**config.mk**
```make
export PLATFORM = asap7
export DESIGN_NAME = pll_reset_sequencer_flat
export DESIGN_NICKNAME = d
export VERILOG_FILES = /design/src/rtl/zc702_pl_mvp_pkg.sv /design/src/rtl/pll_reset_sequencer_if.sv /design/src/rtl/pll_reset_sequencer_sync_debounce.sv /design/src/rtl/pll_reset_sequencer.sv /design/src/flat_wrapper.sv
export SDC_FILE = /design/constraint.sdc
export NUM_CORES = 1
export LEC_CHECK = 0
export BUFFER_PORTS_ARGS = -buffer_cell BUFx2_ASAP7_75t_R
export CAP_MARGIN = 20
export CORE_UTILIZATION = 58
export CORNER = TC
export CTS_CLUSTER_DIAMETER = 5
export DETAILED_ROUTE_END_ITERATION = 6
export PLACE_DENSITY = 0.83
export SYNTH_ARGS = -nofsm -noshare
export SYNTH_HDL_FRONTEND = slang
export SYNTH_HIERARCHICAL = 1
export SYNTH_MINIMUM_KEEP_SIZE = 0
export SYNTH_SLANG_ARGS = --single-unit
```
**constraint.sdc**
```tcl
# times in ps, capacitances in fF
create_clock -name sysclk -period 570 [get_ports sysclk]
set_clock_uncertainty 10 [all_clocks]
set_input_delay 114 -clock sysclk [delete_from_list [all_inputs] [get_ports sysclk]]
set_output_delay 114 -clock sysclk [all_outputs]
set_load 2 [all_outputs]
```
**src/rtl/zc702_pl_mvp_pkg.sv**
```systemverilog
// ---------------------------------------------------------------------------
// zc702_pl_mvp_pkg
// Shared types and default timing for the clk200 PLL reset sequencer.
// All defaults are expressed in 200 MHz sysclk cycles (5 ns period).
// ---------------------------------------------------------------------------
package zc702_pl_mvp_pkg;

  localparam int unsigned SYSCLK_PERIOD_NS = 5;

  // 10 ms button debounce
  localparam int unsigned DEBOUNCE_CYCLES_DEF     = 10_000_000 / SYSCLK_PERIOD_NS;
  // 1 us PLL reset pulse
  localparam int unsigned PLL_RST_CYCLES_DEF      = 1_000 / SYSCLK_PERIOD_NS;
  // 100 us lock timeout per attempt
  localparam int unsigned LOCK_TIMEOUT_CYCLES_DEF = 100_000 / SYSCLK_PERIOD_NS;
  localparam int unsigned MAX_RETRIES_DEF         = 3;
  localparam int unsigned RST_HOLD_CYCLES_DEF     = 16;

  typedef enum logic [2:0] {
    RST_PLL,
    WAIT_LOCK,
    HOLD,
    RUN,
    FAULT
  } seq_state_t;

  // Width of the shared phase counter: enough to reach the largest terminal
  // count (the counter only ever needs to hold N-1).
  function automatic int unsigned cnt_width(input int unsigned a,
                                            input int unsigned b,
                                            input int unsigned c);
    int unsigned m;
    m = a;
    if (b > m) m = b;
    if (c > m) m = c;
    return (m < 2) ? 1 : $clog2(m);
  endfunction

endpackage

```
**src/rtl/pll_reset_sequencer_if.sv**
```systemverilog
// ---------------------------------------------------------------------------
// pll_reset_sequencer_if
// Bundles the sequencer's button/restart inputs, PLL handshake and status.
//   btn_in        raw push-button level (async, high = pressed)
//   restart_req   single-cycle software restart (sysclk domain)
//   pll_locked    PLL LOCKED (async)
//   pll_rst       PLL RST
//   user_rst_n    active-low reset for clk200 user logic
//   seq_ready     sequencer in RUN
//   seq_fault     sequencer in FAULT
//   retry_cnt     failed attempts in the current sequence
//   lock_loss_cnt saturating count of lock losses seen in RUN
// master: the sequencer; slave: the surrounding board logic / PLL.
// ---------------------------------------------------------------------------
interface pll_reset_sequencer_if;

  logic       btn_in;
  logic       restart_req;
  logic       pll_locked;
  logic       pll_rst;
  logic       user_rst_n;
  logic       seq_ready;
  logic       seq_fault;
  logic [2:0] retry_cnt;
  logic [7:0] lock_loss_cnt;

  modport master (
    input  btn_in, restart_req, pll_locked,
    output pll_rst, user_rst_n, seq_ready, seq_fault, retry_cnt, lock_loss_cnt
  );

  modport slave (
    output btn_in, restart_req, pll_locked,
    input  pll_rst, user_rst_n, seq_ready, seq_fault, retry_cnt, lock_loss_cnt
  );

endinterface

```
**src/rtl/pll_reset_sequencer_sync_debounce.sv**
```systemverilog
// ---------------------------------------------------------------------------
// sync_debounce
// 2-flop synchronizer, debounce counter and press detector for one button.
//   sysclk   sampling clock
//   rst_n    asynchronous active-low reset
//   async_in raw asynchronous level
//   press    1-cycle pulse when the debounced level rises
// ---------------------------------------------------------------------------
module sync_debounce #(
  parameter int unsigned DEBOUNCE_CYCLES = 8
) (
  input  logic sysclk,
  input  logic rst_n,
  input  logic async_in,
  output logic press
);

  localparam int unsigned DEB_W = (DEBOUNCE_CYCLES < 2) ? 1 : $clog2(DEBOUNCE_CYCLES);
  localparam logic [DEB_W-1:0] DEB_LAST = DEB_W'(DEBOUNCE_CYCLES - 1);

  logic             meta_q,  meta_d;
  logic             sync_q,  sync_d;
  logic             level_q, level_d;
  logic [DEB_W-1:0] run_q,   run_d;

  always_comb begin
    meta_d  = async_in;
    sync_d  = meta_q;
    level_d = level_q;
    run_d   = '0;
    if (sync_q != level_q) begin
      if (run_q == DEB_LAST) begin
        level_d = sync_q;
      end else begin
        run_d = run_q + 1'b1;
      end
    end
  end

  // Taken from the next level so the restart lands on the same edge the
  // debounced level is accepted, not one cycle later.
  assign press = level_d & ~level_q;

  always_ff @(posedge sysclk or negedge rst_n) begin
    if (!rst_n) begin
      meta_q  <= 1'b0;
      sync_q  <= 1'b0;
      level_q <= 1'b0;
      run_q   <= '0;
    end else begin
      meta_q  <= meta_d;
      sync_q  <= sync_d;
      level_q <= level_d;
      run_q   <= run_d;
    end
  end

endmodule

```
**src/rtl/pll_reset_sequencer.sv**
```systemverilog
// ---------------------------------------------------------------------------
// pll_reset_sequencer
// Sequences the clk200 PLLE2_BASE reset from the free-running sysclk domain:
// pulses PLL RST, waits for LOCKED with timeout and bounded retries, and
// releases user_rst_n once lock has been stable for a hold time.
//   sysclk  200 MHz reference clock (all logic)
//   rst_n   asynchronous active-low reset
//   bus     pll_reset_sequencer_if.master (button, restart, PLL, status)
// ---------------------------------------------------------------------------
module pll_reset_sequencer
  import zc702_pl_mvp_pkg::*;
#(
  parameter int unsigned DEBOUNCE_CYCLES     = DEBOUNCE_CYCLES_DEF,
  parameter int unsigned PLL_RST_CYCLES      = PLL_RST_CYCLES_DEF,
  parameter int unsigned LOCK_TIMEOUT_CYCLES = LOCK_TIMEOUT_CYCLES_DEF,
  parameter int unsigned MAX_RETRIES         = MAX_RETRIES_DEF,
  parameter int unsigned RST_HOLD_CYCLES     = RST_HOLD_CYCLES_DEF
) (
  input  logic                  sysclk,
  input  logic                  rst_n,
  pll_reset_sequencer_if.master bus
);

  localparam int unsigned CNT_W =
    cnt_width(PLL_RST_CYCLES, LOCK_TIMEOUT_CYCLES, RST_HOLD_CYCLES);
  localparam logic [CNT_W-1:0] RST_LAST  = CNT_W'(PLL_RST_CYCLES - 1);
  localparam logic [CNT_W-1:0] TO_LAST   = CNT_W'(LOCK_TIMEOUT_CYCLES - 1);
  localparam logic [CNT_W-1:0] HOLD_LAST = CNT_W'(RST_HOLD_CYCLES - 1);
  localparam logic [2:0]       RETRY_MAX = 3'(MAX_RETRIES);

  logic             lk_meta_q, lk_meta_d;
  logic             lk_sync_q, lk_sync_d;
  seq_state_t       state_q, state_d;
  logic [CNT_W-1:0] cnt_q, cnt_d;
  logic [2:0]       retry_q, retry_d;
  logic [7:0]       loss_q, loss_d;
  logic             pll_rst_q, pll_rst_d;
  logic             user_rst_n_q, user_rst_n_d;
  logic             seq_ready_q, seq_ready_d;
  logic             seq_fault_q, seq_fault_d;

  logic btn_evt;
  logic restart;
  logic attempt_failed;

  sync_debounce #(
    .DEBOUNCE_CYCLES(DEBOUNCE_CYCLES)
  ) u_btn (
    .sysclk  (sysclk),
    .rst_n   (rst_n),
    .async_in(bus.btn_in),
    .press   (btn_evt)
  );

  assign restart = btn_evt | bus.restart_req;

  always_comb begin
    lk_meta_d      = bus.pll_locked;
    lk_sync_d      = lk_meta_q;
    state_d        = state_q;
    retry_d        = retry_q;
    loss_d         = loss_q;
    attempt_failed = 1'b0;

    case (state_q)
      RST_PLL: begin
        if (cnt_q == RST_LAST) state_d = WAIT_LOCK;
      end
      WAIT_LOCK: begin
        // Lock wins over a coincident timeout.
        if (lk_sync_q)              state_d = HOLD;
        else if (cnt_q == TO_LAST)  attempt_failed = 1'b1;
      end
      HOLD: begin
        if (!lk_sync_q)               attempt_failed = 1'b1;
        else if (cnt_q == HOLD_LAST)  state_d = RUN;
      end
      RUN: begin
        if (!lk_sync_q) begin
          state_d = RST_PLL;
          retry_d = '0;
          if (loss_q != '1) loss_d = loss_q + 8'd1;
        end
      end
      FAULT: ;
      default: state_d = RST_PLL;
    endcase

    if (attempt_failed) begin
      retry_d = retry_q + 3'd1;
      state_d = (retry_d == RETRY_MAX) ? FAULT : RST_PLL;
    end

    // Restart overrides everything above, including a lock-loss increment.
    if (restart) begin
      state_d = RST_PLL;
      retry_d = '0;
      loss_d  = loss_q;
    end

    if (restart || (state_d != state_q)) begin
      cnt_d = '0;
    end else if ((state_q == RUN) || (state_q == FAULT)) begin
      cnt_d = cnt_q;
    end else begin
      cnt_d = cnt_q + 1'b1;
    end

    // Outputs decoded from the next state so they flip on the same edge as
    // the state register.
    pll_rst_d    = (state_d == RST_PLL) || (state_d == FAULT);
    user_rst_n_d = (state_d == RUN);
    seq_ready_d  = (state_d == RUN);
    seq_fault_d  = (state_d == FAULT);
  end

  always_ff @(posedge sysclk or negedge rst_n) begin
    if (!rst_n) begin
      lk_meta_q    <= 1'b0;
      lk_sync_q    <= 1'b0;
      state_q      <= RST_PLL;
      cnt_q        <= '0;
      retry_q      <= '0;
      loss_q       <= '0;
      pll_rst_q    <= 1'b1;
      user_rst_n_q <= 1'b0;
      seq_ready_q  <= 1'b0;
      seq_fault_q  <= 1'b0;
    end else begin
      lk_meta_q    <= lk_meta_d;
      lk_sync_q    <= lk_sync_d;
      state_q      <= state_d;
      cnt_q        <= cnt_d;
      retry_q      <= retry_d;
      loss_q       <= loss_d;
      pll_rst_q    <= pll_rst_d;
      user_rst_n_q <= user_rst_n_d;
      seq_ready_q  <= seq_ready_d;
      seq_fault_q  <= seq_fault_d;
    end
  end

  assign bus.pll_rst       = pll_rst_q;
  assign bus.user_rst_n    = user_rst_n_q;
  assign bus.seq_ready     = seq_ready_q;
  assign bus.seq_fault     = seq_fault_q;
  assign bus.retry_cnt     = retry_q;
  assign bus.lock_loss_cnt = loss_q;

endmodule

```
**src/flat_wrapper.sv**
```systemverilog
// flat-port wrapper written by rule: the top's interface ports become plain ports
module pll_reset_sequencer_flat import zc702_pl_mvp_pkg::*;
#(
  parameter int unsigned DEBOUNCE_CYCLES     = DEBOUNCE_CYCLES_DEF,
  parameter int unsigned PLL_RST_CYCLES      = PLL_RST_CYCLES_DEF,
  parameter int unsigned LOCK_TIMEOUT_CYCLES = LOCK_TIMEOUT_CYCLES_DEF,
  parameter int unsigned MAX_RETRIES         = MAX_RETRIES_DEF,
  parameter int unsigned RST_HOLD_CYCLES     = RST_HOLD_CYCLES_DEF
)
  (sysclk, rst_n, bus_btn_in, bus_restart_req, bus_pll_locked, bus_pll_rst, bus_user_rst_n, bus_seq_ready, bus_seq_fault, bus_retry_cnt, bus_lock_loss_cnt);
  pll_reset_sequencer_if bus_i ();
  input  logic sysclk;
  input  logic rst_n;
  input wire logic [$bits(bus_i.btn_in)-1:0] bus_btn_in;
  input wire logic [$bits(bus_i.restart_req)-1:0] bus_restart_req;
  input wire logic [$bits(bus_i.pll_locked)-1:0] bus_pll_locked;
  output wire logic [$bits(bus_i.pll_rst)-1:0] bus_pll_rst;
  output wire logic [$bits(bus_i.user_rst_n)-1:0] bus_user_rst_n;
  output wire logic [$bits(bus_i.seq_ready)-1:0] bus_seq_ready;
  output wire logic [$bits(bus_i.seq_fault)-1:0] bus_seq_fault;
  output wire logic [$bits(bus_i.retry_cnt)-1:0] bus_retry_cnt;
  output wire logic [$bits(bus_i.lock_loss_cnt)-1:0] bus_lock_loss_cnt;
  assign bus_i.btn_in = bus_btn_in;
  assign bus_i.restart_req = bus_restart_req;
  assign bus_i.pll_locked = bus_pll_locked;
  assign bus_pll_rst = bus_i.pll_rst;
  assign bus_user_rst_n = bus_i.user_rst_n;
  assign bus_seq_ready = bus_i.seq_ready;
  assign bus_seq_fault = bus_i.seq_fault;
  assign bus_retry_cnt = bus_i.retry_cnt;
  assign bus_lock_loss_cnt = bus_i.lock_loss_cnt;
  pll_reset_sequencer #(.DEBOUNCE_CYCLES(DEBOUNCE_CYCLES), .PLL_RST_CYCLES(PLL_RST_CYCLES), .LOCK_TIMEOUT_CYCLES(LOCK_TIMEOUT_CYCLES), .MAX_RETRIES(MAX_RETRIES), .RST_HOLD_CYCLES(RST_HOLD_CYCLES)) u_core (.sysclk(sysclk), .rst_n(rst_n), .bus(bus_i));
endmodule
```
==> results.sh <==
export IMPL_grt_ovfl_total=0
export IMPL_fp_dieArea_um2=121
export IMPL_final_antenna_net_count=0
export IMPL_htree_levels=3
export IMPL_grt_max_degree=45
export IMPL_syn_inst=314
export IMPL_worst_slew_pin_slew_ps=196
export IMPL_synth_area_per_cell_um2=0.149
export IMPL_drt_iter0_markers=116
export IMPL_hold_viol=0
export IMPL_clockBufferDepth=2
export IMPL_place_gp_congestion=0.553
export IMPL_synthSimpleGateAreaFrac=0.302
export IMPL_synth_xor_area_frac=0.0485
export IMPL_cts_sinks=57
export IMPL_slew_headroom=0.387
export IMPL_antenna_cells=0
export IMPL_power_internal_mw=0.131
export IMPL_setup_tns_final_ps=0
export IMPL_post_cts_resized=0
export IMPL_stdcell_area_um2=52.8
export IMPL_final_nets=388
export IMPL_core_um2=77.0
export IMPL_syn_to_final_growth_pct=12.7
export IMPL_startpoint_type="register"
export IMPL_rows=32
export IMPL_ctsRootBufferMaster="BUFx2"
export IMPL_power_switching_mw=0.0527
export IMPL_fp_dieW_um=11.0
export IMPL_portBuffers=19
export IMPL_start_util=0.609
export IMPL_synth_flop_cell="DFFASRHQNx1"
export IMPL_place_inst=436
export IMPL_grtUsageTotal=0.0807
export IMPL_tritoncts="built"
export IMPL_ys_ff_latch=57
export IMPL_status="completed"
export IMPL_rsz0062_at_grt="false"
export IMPL_period_minus_slack_ps=511
export IMPL_max_freq_mhz=1960
export IMPL_cts_made_buffers=9
export IMPL_swShare=0.287
export IMPL_wl_m2_um=279
export IMPL_clockPowerShare=0.507
export IMPL_routed_via_density=6.80
export IMPL_synth_comb_area_leader="simple AND/OR/NAND/NOR gates"
export IMPL_yosysWarnings=34
export IMPL_fill_cells=396
export IMPL_synth_fa_ha_area_frac=0
export IMPL_clock_latency_ps=60
export IMPL_io_pins=20
export IMPL_wl_m3_um=384
export IMPL_combPwrFrac=0.076
export IMPL_drtPass1Iterations=4
export IMPL_crit_required_ps=602
export IMPL_hold_buffers=0
export IMPL_power_density_nw_per_um2=3480
export IMPL_peakVddDrop_mv=0.934
export IMPL_post_drt_wl_per_cell_um=1.67
export IMPL_setup_viol=0
export IMPL_via_count=3075
export IMPL_cp_max_fo=10
export IMPL_hp_class="reg2reg"
export IMPL_place_area_um2=51.0
export IMPL_crit_path_end_kind="register"
export IMPL_clk_pin_slew_ps=27
export IMPL_synth_async_reset_ratio=1.00
export IMPL_cellLeakagePower_nw=35.7
export IMPL_fin_crit_sh=0.897
export IMPL_cts_setup_buffers=0
export IMPL_syn_area_um2=46.9
export IMPL_layout_drive_gt1_share=0.232
export IMPL_synth_compound_area_frac=0.115
export IMPL_routed_wl_um=753
export IMPL_hpwl_um=554
export IMPL_stdcell_count=452
export IMPL_yosysUniqueCellTypes=37
export IMPL_path_class="reg2reg"
export IMPL_crit_arrival_ps=543
export IMPL_m4WireLength_um=69
export IMPL_drcViolationCount=0
export IMPL_seq_area_frac_synth=0.461
export IMPL_drv_cap=0
export IMPL_die_h_um=11.0
export IMPL_grt_pass1_vias=2854
export IMPL_grt_first_pass_wirelength_um=1290
export IMPL_slew_viol_final=0
export IMPL_p_seq_frac=0.417
## synth_stat cells, types with 8 or more instances
cell type / instances / area share
AND2x2: 9 / 0.017
AND3x1: 17 / 0.032
AND4x1: 19 / 0.041
AO21x1: 10 / 0.019
AOI21x1: 9 / 0.022
BUFx2: 12 / 0.019
DFFASRHQNx1: 57 / 0.46
INVx1: 38 / 0.035
NAND2x1: 10 / 0.019
NOR2x1: 14 / 0.026
OAI21x1: 11 / 0.027
OR3x1: 19 / 0.035
OR4x1: 14 / 0.030
OR5x1: 8 / 0.020
XOR2x2: 8 / 0.027
## worst max-delay path: stages, from the launching register on
cell,delay [ps]
DFFASRHQNx1,88
INVx1,36
OR5x1,30
OR4x1,50
NOR3x2,33
OR2x2,40
OR5x1,66
OR5x1,72
OR4x1,50
XNOR2x1,15
## cell families (layout without fill, tap and decap cells)
kind of cell	Yosys count	after routing
xor+xnor	14	14
other cells	2	57
flops	57	57
simple gates	140	140
buf+inv	56	75
compound gates	45	45
## layout by cell type (no fill, tap or decap), types with 2 or more instances in the layout
cell type     n
BUFx8         2
AND3x1       17
AND4x1       19
BUFx2        30
AO21x1       10
DFFASRHQNx1  57
AND4x2        6
XOR2x2        8
BUFx3         2
BUFx10        3
OAI21x1      11
OR2x2         7
XNOR2x1       2
AND2x2        9
AOI21x1       9
TIEHIx1      57
AND3x2        2
OR3x1        19
OA21x2        6
XNOR2x2       4
OR5x1         8
INVx1        38
NOR2x1       14
OR4x1        14
NAND2x1      10
NOR3x1        7
AO31x2        4
AND5x1        4
## power groups by stage
| stage | Sequential, mW | Clock, mW | Combinational [mW] |
|---|---|---|---|
| floorplan | 0.0787 | 0 | 0.00996 |
| global placement | 0.0790 | 0 | 0.0136 |
| detailed placement | 0.0791 | 0 | 0.0138 |
| CTS | 0.0767 | 0.0944 | 0.0138 |
| global route | 0.0768 | 0.0980 | 0.0149 |
| finish | 0.0767 | 0.0932 | 0.0139 |
## registers in the layout, summed over array words and instances (netlist names), 2 cells and up
signal / flops
u_core/state_q: 2
u_core/u_btn/run_q: 21
u_core/cnt_q: 15
u_core/bus.retry_cnt: 3
u_core/bus.lock_loss_cnt: 8
## final cells by class
type	count	area (um^2)	share of cell area
clock buffer	16	1.76	0.0334
inverter	38	1.66	0.0315
multi-input combinational	199	21.9	0.414
sequential	57	21.6	0.409
tap	64	1.87	0.0353
tie	57	2.49	0.0472
timing repair buffer	21	1.56	0.0295
## worst paths after layout
| path | from | to | slack (ps) | depth (start not counted) |
|---|---|---|---|---|
| max in group asynchronous | rst_n | u_core/u_btn/level_q$_DFF_PN0_ | 362 | 2 |
| min in group asynchronous | rst_n | u_core/bus.lock_loss_cnt[6]$_DFFE_PN0P_ | 73 | 1 |
| max reg2reg | u_core/u_btn/run_q[11]$_DFF_PN0_ | u_core/bus.lock_loss_cnt[6]$_DFFE_PN0P_ | 59 | 9 |
| min reg2reg | u_core/u_btn/meta_q$_DFF_PN0_ | u_core/u_btn/sync_q$_DFF_PN0_ | 36 | 1 |
| min | u_core/u_btn/meta_q$_DFF_PN0_ | u_core/u_btn/sync_q$_DFF_PN0_ | 36 | 1 |
| max | u_core/u_btn/run_q[11]$_DFF_PN0_ | u_core/bus.lock_loss_cnt[6]$_DFFE_PN0P_ | 59 | 9 |
## metrics by stage
stage                util  setup slack [ps]  hold slack [ps]  power, mW
finish              0.686              58.9             35.6      0.184
global route        0.686              45.9             34.2      0.190
CTS                 0.686              60.8             35.9      0.185
detailed placement  0.663              60.1             37.4     0.0929
global placement    0.663              70.9             37.3     0.0926
floorplan               -              94.3             36.6     0.0887
## layer usage
layer	up-vias	global-route usage	share of wire
M1	1181	-	-
M2	1677	0.189	0.37
M3	194	0.159	0.51
M4	23	0.0211	0.092
M5	0	0.0278	0.027
M6	0	0	0
M7	-	0	0
Note: power is estimated with default switching activity, not from simulation.
